==> src/rtl/cdb_arbiter.sv <==
// Common-data-bus arbiter: merges ALU and store/load-buffer results onto one
// registered broadcast bus. Each source feeds a small FIFO; one head is popped
// per cycle, round-robin between the sources. A ROB exception flushes both
// FIFOs and silences the bus.
module cdb_arbiter #(
    parameter int FifoDepth = 4,
    parameter int PtrLength = 1
) (
    input  logic        clk,
    input  logic        rst,
    input  logic        is_exception_from_rob,
    input  logic        is_finish_from_alu,
    input  logic [31:0] pc_from_alu,
    input  logic [31:0] data_from_alu,
    input  logic [31:0] jpc_from_alu,
    input  logic        is_finish_from_slb,
    input  logic [31:0] pc_from_slb,
    input  logic [31:0] data_from_slb,
    output logic        is_stall_to_alu,
    output logic        is_stall_to_slb,
    output logic        cdb_valid,
    output logic [31:0] cdb_pc,
    output logic [31:0] cdb_data,
    output logic [31:0] cdb_jpc,
    output logic        cdb_from_slb
);

    localparam int PtrW   = PtrLength + 1;
    localparam int CntW   = PtrLength + 2;
    localparam int EntryW = 96;

    // Source index 0 is the ALU, index 1 is the SLB.
    logic [1:0]             src_finish;
    logic [1:0][EntryW-1:0] src_entry;
    logic [1:0]             stall;
    logic [1:0]             push;
    logic [1:0]             pop;
    logic [1:0]             not_empty;
    logic [1:0][EntryW-1:0] head;
    logic                   grant_valid;
    logic                   grant_src;
    logic                   last_grant_reg;

    assign src_finish   = {is_finish_from_slb, is_finish_from_alu};
    assign src_entry[0] = {pc_from_alu, data_from_alu, jpc_from_alu};
    // Loads/stores never redirect, so their next-pc is simply pc+4.
    assign src_entry[1] = {pc_from_slb, data_from_slb, pc_from_slb + 32'd4};

    assign is_stall_to_alu = stall[0];
    assign is_stall_to_slb = stall[1];

    generate
        for (genvar gi = 0; gi < 2; gi++) begin : g_src
            logic [EntryW-1:0] mem [FifoDepth];
            logic [PtrW-1:0]   wr_ptr_reg;
            logic [PtrW-1:0]   rd_ptr_reg;
            logic [CntW-1:0]   count_reg;

            // Stall depends only on the registered count: a full FIFO refuses
            // a push even when the same edge pops it.
            assign stall[gi]     = (count_reg == CntW'(FifoDepth));
            assign not_empty[gi] = (count_reg != '0);
            assign push[gi]      = src_finish[gi] && !stall[gi] && !is_exception_from_rob;
            assign pop[gi]       = grant_valid && !is_exception_from_rob && (grant_src == 1'(gi));
            assign head[gi]      = mem[rd_ptr_reg];

            // Entry storage; no reset needed since count gates every read.
            always_ff @(posedge clk) begin
                if (push[gi]) begin
                    mem[wr_ptr_reg] <= src_entry[gi];
                end
            end

            // Pointer and occupancy bookkeeping; flush empties the FIFO.
            always_ff @(posedge clk or negedge rst) begin
                if (!rst) begin
                    wr_ptr_reg <= '0;
                    rd_ptr_reg <= '0;
                    count_reg  <= '0;
                end else if (is_exception_from_rob) begin
                    wr_ptr_reg <= '0;
                    rd_ptr_reg <= '0;
                    count_reg  <= '0;
                end else begin
                    if (push[gi]) begin
                        wr_ptr_reg <= wr_ptr_reg + PtrW'(1);
                    end
                    if (pop[gi]) begin
                        rd_ptr_reg <= rd_ptr_reg + PtrW'(1);
                    end
                    case ({push[gi], pop[gi]})
                        2'b10:   count_reg <= count_reg + CntW'(1);
                        2'b01:   count_reg <= count_reg - CntW'(1);
                        default: count_reg <= count_reg;
                    endcase
                end
            end
        end
    endgenerate

    // Round-robin pick: on contention the source not granted last time wins.
    always_comb begin
        grant_valid = 1'b0;
        grant_src   = 1'b0;
        if (not_empty[0] && not_empty[1]) begin
            grant_valid = 1'b1;
            grant_src   = ~last_grant_reg;
        end else if (not_empty[0]) begin
            grant_valid = 1'b1;
            grant_src   = 1'b0;
        end else if (not_empty[1]) begin
            grant_valid = 1'b1;
            grant_src   = 1'b1;
        end
    end

    // Registered broadcast bus; payload holds when idle, valid pulses per grant.
    always_ff @(posedge clk or negedge rst) begin
        if (!rst) begin
            cdb_valid      <= 1'b0;
            cdb_pc         <= '0;
            cdb_data       <= '0;
            cdb_jpc        <= '0;
            cdb_from_slb   <= 1'b0;
            last_grant_reg <= 1'b1;
        end else if (is_exception_from_rob) begin
            cdb_valid      <= 1'b0;
            last_grant_reg <= 1'b1;
        end else if (grant_valid) begin
            cdb_valid                   <= 1'b1;
            {cdb_pc, cdb_data, cdb_jpc} <= head[grant_src];
            cdb_from_slb                <= grant_src;
            last_grant_reg              <= grant_src;
        end else begin
            cdb_valid <= 1'b0;
        end
    end

endmodule

==> config.mk <==
export PLATFORM = asap7
export DESIGN_NAME = cdb_arbiter
export DESIGN_NICKNAME = d
export VERILOG_FILES = /design/src/rtl/cdb_arbiter.sv
export SDC_FILE = /design/constraint.sdc
export NUM_CORES = 1
export LEC_CHECK = 0
export BUFFER_PORTS_ARGS = -buffer_cell BUFx2_ASAP7_75t_R
export CAP_MARGIN = 15
export CORE_MARGIN = 1
export CORE_UTILIZATION = 60
export CORNER = WC
export DETAILED_ROUTE_END_ITERATION = 7
export PLACE_DENSITY = 0.86
export SLEW_MARGIN = 5
export SYNTH_ARGS = -nofsm -noshare
export SYNTH_HDL_FRONTEND = slang
export SYNTH_SLANG_ARGS = --single-unit
==> constraint.sdc <==
# times in ps, capacitances in fF
create_clock -name clk -period 670 [get_ports clk]
set_input_delay 0 -clock clk [delete_from_list [all_inputs] [get_ports clk]]
set_output_delay 0 -clock clk [all_outputs]
set_load 0.5 [all_outputs]
==> run metrics, run 1 <==
Cell Pwr Density=7950 nW/um^2; residual DRC count=0; port buffer count=264; 1st-iter DRT viols=1136; grt M4 use=0.0373; fin crit period=580 ps; largest net degree at the start of global routing=96; Sink Count=873; net switching power figure=1.71 mW; Overflow after GRT=0; vias in the first global route=41.6k; filler instances=4185; Starting Density=0.604; Core ar.=966 um^2; combinational share of power=0.406; clock insertion delay at the later pin of the skew report=152 ps; Syn Inst Count=4537; ratio of cells with drive above 1 in the final layout=0.404; final wirelength=14100 um; WL per Instance=2.35 um; Sw Ratio=0.313; # setup viols final=0; Leak Pwr=8030 nW; CTS tree=built; Site Rows=115; die width=33.2 um; Setup crit end kind=flop; Reg clk slew, reported paths=27 ps; WP data required=807 ps; #FFs+latches synth=873; worst relative slew slack=0.140; largest reg by FF count=g_src.mem; max FFs per register=760; CTS Hold Buffers Added=954; maxcap violations=0; antenna cells=0; Arr. time, crit path=717 ps; peak supply drop=3.28 mV; Synth Area per Inst=0.128 um^2; die area=1100 um^2; unrepaired setup endpoints after global routing=no; H-tree Lvls=2; final worst path period share=0.866; Vias/cell=7.46; post-synthesis sequential area ratio=0.454; vias=44.9k; Area growth, synth to finish=18.3%; M3 Use GR=0.323; commonest non-fill, non-tap cell in the layout=BUFx2; mapped cell area=583 um^2; Die Span Y=33.2 um; Placer Congestion=0.562; M2 usage=0.343; CP max FO=40; Ports=265; critical path class=flop to flop; CP Launch Type=flop; Longest Clk Path Bufs=3; dpl hpwl=7970 um; hold slack final=6.45 ps; Clk pwr share=0.168; maximum clock frequency=1720 MHz; CTS root buf=BUFx8; global-route wire length before repair=21800 um; share of power burned in registers=0.426; Hold Crit Class=primary input to flop; warnings from Yosys=1; drt pass-1 iters=5; most frequent cells in the layout=BUFx2, DFFHQNx1, NAND2x1; skew final=17.0 ps; Slew Viols, Final=0; GRT Max-Usage Layer=M2; Final nets=5857; post-synthesis cell type count=41; post-route ant nets=0; Post-CTS Setup Bufs=0; total CTS buffers=48; outcome=complete, no violations; Tot GR Track Use=0.151; final hold violation count=0; Internal=3.76 mW; Fin Setup TNS=0 ps; worst-margin pin slew=275 ps
==> metal layers <==
layer | part of all wire | wire, um
M7 | 0.00035 | 5
M6 | 0.00028 | 4
M5 | 0.033 | 463
M4 | 0.14 | 2030
M3 | 0.51 | 7150
M2 | 0.32 | 4500
==> area by class of cell <==
cell class	count	area [um^2]	share of cell area
flip-flops and latches	873	264	0.383
repair buffers	1350	102	0.148
clock inverters	14	1.74	0.00252
inverters	492	21.7	0.0314
multi-input cells	2814	267	0.387
tie cells	113	4.94	0.00717
clock buffers	75	19.5	0.0283
well taps	288	8.40	0.0122
==> per-stage QoR <==
stage / setup slack [ps] / cells / utilization / total power [mW] / instance area [um^2]
after floorplan: 239 / 4649 / - / 4.08 / 588
after detailed placement: 120 / 4976 / 0.620 / 4.38 / 599
after CTS: 112 / 6019 / 0.714 / 5.42 / 690
after global placement: 123 / 4976 / 0.620 / 4.34 / 599
final: 90.1 / 6019 / 0.714 / 5.48 / 690
after global routing: 75.3 / 6019 / 0.714 / 5.64 / 690
==> final timing paths <==
kind	endpoint	slack, ps	cells past startpoint	start
worst max-delay path	g_src[0].mem[0][38]	90	8	g_src[0].count_reg[0]
worst min-delay path	g_src[1].mem[0][95]	6	6	pc_from_slb[31]
worst max register to register	g_src[0].mem[0][38]	90	8	g_src[0].count_reg[0]
worst min register to register	g_src[1].mem[2][15]	76	1	g_src[1].mem[2][15]
max in group asynchronous	last_grant_reg	554	8	rst
min in group asynchronous	cdb_data[11]	12	8	rst
==> power groups by stage <==
stage	Sequential (mW)	Combinational, mW	Clock (mW)
4_1_cts	2.33	2.17	0.913
3_5_place_dp	2.37	2.01	0
2_1_floorplan	2.33	1.75	0
5_1_grt	2.36	2.32	0.952
3_3_place_gp	2.36	1.98	0
6_report	2.34	2.23	0.920
==> Yosys cell counts, drive strengths merged <==
library cell | count | area (um^2)
DFFHQN | 760 | 222
NAND2 | 667 | 58.5
AO21 | 557 | 48.7
INV | 492 | 21.5
OA211 | 382 | 44.6
BUF | 357 | 30.0
NOR2 | 328 | 28.8
OA21 | 281 | 28.7
OR3 | 198 | 17.3
AND2 | 157 | 13.7
AND3 | 119 | 10.5
DFFASRHQN | 113 | 42.8
AOI21 | 26 | 3.03
XNOR2 | 23 | 3.72
AND4 | 20 | 2.08
OR4 | 11 | 1.12
XOR2 | 11 | 1.79
OAI21 | 10 | 1.17
OR2 | 9 | 0.787
AND5 | 8 | 1.11
AOI211 | 2 | 0.350
NAND3 | 2 | 0.452
AO31 | 1 | 0.233
AO32 | 1 | 0.117
OR5 | 1 | 0.117
TIEHI | 1 | 0.0437
==> worst max-delay path: stages, from the launching register on <==
cell	delay [ps]
DFFASRHQNx1	140
NAND2x2	53
OA211x2	51
AND3x1	47
BUFx5	60
BUFx6f	64
NOR2x1	37
AO21x1	39
BUFx2	30
==> logic make-up (layout without fill, tap and decap cells) <==
group,after synthesis,after routing,share of synthesized area
simple gates,1520,1520,0.231
compound gates,1260,1260,0.218
flops,873,873,0.454
buf+inv,849,1931,0.0884
xor+xnor,34,34,0.00945
other cells,1,113,0.0000750
(Power assumes the default switching activity.)
==> run 2, diff against run 1 <==
--- a/config.mk
+++ b/config.mk
@@ -10,6 +10,6 @@
 export CORE_MARGIN = 1
-export CORE_UTILIZATION = 60
+export CORE_UTILIZATION = 30
 export CORNER = WC
 export DETAILED_ROUTE_END_ITERATION = 7
-export PLACE_DENSITY = 0.86
+export PLACE_DENSITY = 0.52
 export SLEW_MARGIN = 5
==> constraint.sdc (replaced) <==
# times in ps, capacitances in fF
create_clock -name clk -period 670 [get_ports clk]
set_input_delay 134 -clock clk [delete_from_list [all_inputs] [get_ports clk]]
set_output_delay 134 -clock clk [all_outputs]
set_load 0.5 [all_outputs]
==> run 2 against run 1 <==
  * Sequential share of layout area rose by 3.5 points
  * Routed wire length rose by 3.0%
  * Total power rose by 0.68%
==> run metrics, run 2 (synthesis results as in run 1) <==
WL M3=6350 um (-11%); commonest non-fill, non-tap cell in the layout=DFFHQNx1; total CTS buffers=53 (+10%); clock insertion delay at the later pin of the skew report=129 ps (-24 ps); Cell Pwr Density=8750 nW/um^2 (+10%); combinational share of power=0.372 (-0.034); maximum clock frequency=1670 MHz (-2.9%); vias in the first global route=34.0k (-18%); worst relative slew slack=0.185 (+0.0452); Hold Crit Class=primary input to flop; CP Launch Type=flop; H-tree Lvls=2 (unchanged); post-route ant nets=0 (unchanged); dpl hpwl=9750 um (+22%); max FFs per register=760 (unchanged); WP data required=771 ps (-36 ps); final worst path period share=0.891 (+0.0255); Slew Viols, Final=0 (unchanged); CTS root buf=BUFx16f; Reg clk slew, reported paths=21 ps (-5 ps); Worst Path Buf+Inv=1 (-2); Die Span Y=46.1 um (+39%); largest net degree at the start of global routing=96 (unchanged); ratio of cells with drive above 1 in the final layout=0.287 (-0.117); share of power burned in registers=0.421 (-0.005); Area growth, synth to finish=8.33%; fin crit period=597 ps (+17.1 ps); Clk pwr share=0.207 (+0.039); port buffer count=264 (unchanged); outcome=complete, no violations; M4 routed WL=1110 um (-45%); Setup crit end kind=flop; Site Rows=162 (+41%); Sw Ratio=0.298 (-0.0143); Post-CTS Setup Bufs=0 (unchanged); worst-margin pin slew=261 ps (-14.5 ps); final wirelength=14600 um (+3.0%); WL per Instance=2.81 um (+19%); Internal=3.87 mW (+2.8%); unrepaired setup endpoints after global routing=no; crit-path cells=NAND2x2 > OAI21x1 > OR4x1 > BUFx2 > AO21x1; Fin Setup TNS=0 ps (unchanged); vias=39.0k (-13%); global-route wire length before repair=21100 um (-3.2%); die width=46.1 um (+39%); largest reg by FF count=g_src.mem; WL M2=6610 um (+47%); Placer Congestion=0.542 (-3.6%); Arr. time, crit path=698 ps (-19 ps); Longest Clk Path Bufs=3 (unchanged); die area=2120 um^2 (+93%); peak supply drop=3.58 mV (+9.1%); Core ar.=1930 um^2 (+99%); # setup viols final=0 (unchanged); Overflow after GRT=0 (unchanged); 1st-iter DRT viols=812 (-29%); Sink Count=873 (unchanged); CTS tree=built; antenna cells=0 (unchanged); Tot GR Track Use=0.0803 (-0.0709); critical path class=flop to flop; most frequent cells in the layout=DFFHQNx1, NAND2x1, AO21x1; Ports=265 (unchanged); residual DRC count=0 (unchanged); maxcap violations=0 (unchanged); CP max stage delay=154 ps (+14 ps); filler instances=8976 (+110%); Leak Pwr=7300 nW (-9.1%); skew final=14.5 ps (-2.52 ps); Starting Density=0.303 (-0.301); drt pass-1 iters=5 (unchanged); pre-CTS setup slack=75.8 ps (-43.9 ps); net switching power figure=1.65 mW (-3.9%); CP max FO=17 (-57%); final hold violation count=0 (unchanged); Slowest-stage cell, CP=DFFASRHQNx1; CP delay by family, top=simple AND/OR/NAND/NOR gates; Final nets=4914 (-16%); Vias/cell=7.50 (+0.54%); worst setup margin=73.0 ps (-17.1 ps)
-- run 2: changes by cell type in the layout (fill, tap and decap cells not counted), sizes merged --
cell and delta:
INV -6, BUF -934
-- run 2: metal layers --
metal,global-route usage,part of all wire,vias to the layer above
M1,-,-,15200
M2,0.207,0.45,22000
M3,0.148,0.44,1510
M4,0.0218,0.076,246
M5,0.0182,0.035,4
M6,0,0,0
M7,0,0,-
-- run 2: layout make-up --
cell class                 count  area (um^2)  share of cell area
tie                          113         4.94             0.00783
clock buffer                  89         27.1              0.0429
sequential                   873          264               0.419
multi-input combinational   2814          267               0.423
timing repair buffer         402         33.4              0.0529
tap                          406         11.8              0.0187
clock inverter                 8         1.24             0.00196
inverter                     492         21.7              0.0343
-- run 2: path summary, 6_finish.rpt --
kind | slack [ps] | cells after the start | startpoint | endpoint
setup / recovery | 73 | 5 | g_src[1].count_reg[0] | g_src[1].mem[2][91]
hold / removal | 36 | 2 | is_exception_from_rob | g_src[0].wr_ptr_reg[1]
setup reg to reg | 73 | 5 | g_src[1].count_reg[0] | g_src[1].mem[2][91]
hold reg to reg | 77 | 1 | g_src[1].mem[2][15] | g_src[1].mem[2][15]
max in group asynchronous | 453 | 3 | rst | cdb_pc[23]
min in group asynchronous | 36 | 2 | rst | cdb_data[13]
-- run 2: what timing repair did --
item / CTS / global route
endpoints found under the hold margin: 4 / 0
resized for setup: 0 / 0
hold buffers: 1 / 0
-- run 2: per-stage QoR --
step	std cells	hold WS, ps	util	power, mW	cell area, um^2
global route	5197	26.3	0.328	5.73	631
detailed placement	5099	76.2	0.313	4.43	603
floorplan	4649	74.0	-	4.08	588
CTS	5197	19.7	0.328	5.56	631
finish	5197	36.0	0.328	5.52	631
global placement	5099	76.2	0.313	4.42	603
-- run 2: power by group through the flow --
| stage | sequential [mW] | clock [mW] | combinational (mW) |
|---|---|---|---|
| 2_1_floorplan | 2.33 | 0 | 1.75 |
| 3_3_place_gp | 2.36 | 0 | 2.05 |
| 3_5_place_dp | 2.36 | 0 | 2.06 |
| 4_1_cts | 2.32 | 1.16 | 2.07 |
| 5_1_grt | 2.35 | 1.20 | 2.19 |
| 6_report | 2.32 | 1.14 | 2.06 |
-- run 2: worst reg2reg max path: stages (launching register included) --
cell and delay (ps):
DFFASRHQNx1 154, NAND2x2 37, OAI21x1 65, OR4x1 150, BUFx2 115, AO21x1 51
==> run 3, diff against run 2 <==
- clock period: 670 -> 580 ps (I/O delays scaled with it)
==> run 3 against run 2 <==
  * First-iteration DRC count down 7.9%
  * Die area unchanged
  * Routed wire length down 0.79%
  * Non-clock buffer count up 29
  * Combinational power up 16%
  * Count of clock-buffer cells in the layout unchanged
  * Global-route usage down 0.059 points
  * Sequential share of layout area down 0.24 points
  * Total power up 16%
  * Clock skew down 0.22 ps
==> run metrics, run 3 (synthesis results as in run 1) <==
outcome=complete, no violations; maxcap violations=0 (unchanged); skew final=14.3 ps (-0.221 ps); dpl hpwl=9960 um (+2.2%); Cell Pwr Density=10100 nW/um^2 (+15%); vias=39.2k (+0.58%); Slew Viols, Final=0 (unchanged); final wirelength=14500 um (-0.79%); Seq. cell area=264 um^2 (unchanged); crit-path cells=BUFx2 > AND3x1 > AO21x2 > BUFx3 > AO21x1; maximum clock frequency=1860 MHz (+11%); CP max FO=41 (+24); total CTS buffers=53 (unchanged); clock insertion delay at the later pin of the skew report=132 ps (+3 ps); Die Span Y=46.1 um (unchanged); global-route wire length before repair=20900 um (-0.77%); antenna cells=0 (unchanged); Tot GR Track Use=0.0797 (-0.000593); most frequent cells in the layout=DFFHQNx1, NAND2x1, AO21x1; Vias/cell=7.50 (about the same); CTS root buf=BUFx16f; Total Power=6.41 mW (+16%); Longest Clk Path Bufs=3 (unchanged); Fin Setup TNS=0 ps (unchanged); ratio of cells with drive above 1 in the final layout=0.291 (+0.00459); # setup viols final=0 (unchanged); residual DRC count=0 (unchanged); Site Rows=162 (unchanged); Placer Congestion=0.551 (+1.6%); Ports=265 (unchanged); WL M3=6240 um (-1.7%); Post-CTS Setup Bufs=0 (unchanged); final worst path period share=0.928 (+0.0371); Final nets=4943 (+0.59%); Overflow after GRT=0 (unchanged); worst setup margin=41.6 ps (-31.3 ps); port buffer count=264 (unchanged); WL M2=6410 um (-3.0%); largest net degree at the start of global routing=96 (unchanged); M4 routed WL=1240 um (+12%); commonest non-fill, non-tap cell in the layout=DFFHQNx1; critical path class=flop to flop; worst relative slew slack=0.215 (+0.0298); Hold Crit Class=primary input to async pin; filler instances=9083 (+1.2%); max FFs per register=760 (unchanged); Core ar.=1930 um^2 (unchanged); Leak Pwr=7380 nW (+1.2%); WL per Instance=2.77 um (-1.4%); die area=2120 um^2 (unchanged); CP Launch Type=flop; post-route ant nets=0 (unchanged); peak supply drop=3.67 mV (+2.5%); die width=46.1 um (unchanged); CP max stage delay=115 ps (-39 ps); WP data required=671 ps (-101 ps); Sink Count=873 (unchanged); H-tree Lvls=2 (unchanged); fin crit period=538 ps (-58.7 ps); hold slack final=15.6 ps (-20.4 ps); worst-margin pin slew=251 ps (-9.55 ps); CTS tree=built; Slowest-stage cell, CP=DFFASRHQNx1; 1st-iter DRT viols=748 (-7.9%); drt pass-1 iters=4 (-1); largest reg by FF count=g_src.mem; Area growth, synth to finish=8.94%; unrepaired setup endpoints after global routing=no; Starting Density=0.303 (unchanged); vias in the first global route=34.1k (+0.39%); multi-input logic area=267 um^2 (unchanged); final hold violation count=0 (unchanged); Arr. time, crit path=629 ps (-69 ps); Reg clk slew, reported paths=21 ps (about the same); Setup crit end kind=flop; pre-CTS setup slack=53.7 ps (-22.1 ps)
==> run 3: changes by cell type in the layout (fill, tap and decap cells not counted), sizes merged <==
cell,change
BUF,+29
INV,+2
==> run 3: power by group <==
part | internal (mW) | switching (mW) | leakage (nW)
sequential | 2.34 | 0.333 | 2610
clock | 0.827 | 0.515 | 619
combinational | 1.32 | 1.06 | 4150
total | 4.49 | 1.91 | 7380
==> run 3: stage by stage <==
step                 util  cell area, um^2  cells
floorplan               -              588   4649
global placement    0.315              606   5128
detailed placement  0.315              606   5128
CTS                 0.330              635   5228
global route        0.330              635   5228
finish              0.330              635   5228
==> run 3: worst paths after layout <==
| check | endpoint | from | cells after the start | slack (ps) |
|---|---|---|---|---|
| max | cdb_data[1] | g_src[1].count_reg[0] | 5 | 42 |
| min | cdb_data[12] | rst | 2 | 16 |
| max reg2reg | cdb_data[1] | g_src[1].count_reg[0] | 5 | 42 |
| min reg2reg | g_src[1].mem[3][15] | g_src[1].mem[3][15] | 1 | 77 |
| max in group asynchronous | cdb_pc[22] | rst | 3 | 386 |
| min in group clk | g_src[0].mem[1][79] | pc_from_alu[15] | 2 | 22 |
==> run 3: repair_timing <==
action                    CTS  global route
hold endpoints to repair   35             0
hold buffers                1             0
gates resized for setup     0             0
==> run 3: per-layer routing <==
metal  vias to the layer above  GRT usage  share of wire
M3                        1563      0.145           0.43
M2                       22100      0.202           0.44
M6                           0          0              0
M7                           -          0              0
M4                         258     0.0252          0.086
M5                           4     0.0201          0.039
M1                       15200          -              -
==> run 3: critical path: cells and delay by family, from the launching register on <==
| kind | cells | cell delay, ps |
|---|---|---|
| flops | 1 | 115 |
| compound gates | 2 | 125 |
| simple gates | 1 | 52 |
| buf+inv | 2 | 173 |
==> run 3: area by class of cell <==
| class | count | area share |
|---|---|---|
| clock buffer | 89 | 0.0433 |
| clock inverter | 10 | 0.00230 |
| inverter | 492 | 0.0341 |
| multi-input combinational | 2814 | 0.420 |
| sequential | 873 | 0.416 |
| tap | 406 | 0.0186 |
| tie | 113 | 0.00778 |
| timing repair buffer | 431 | 0.0571 |
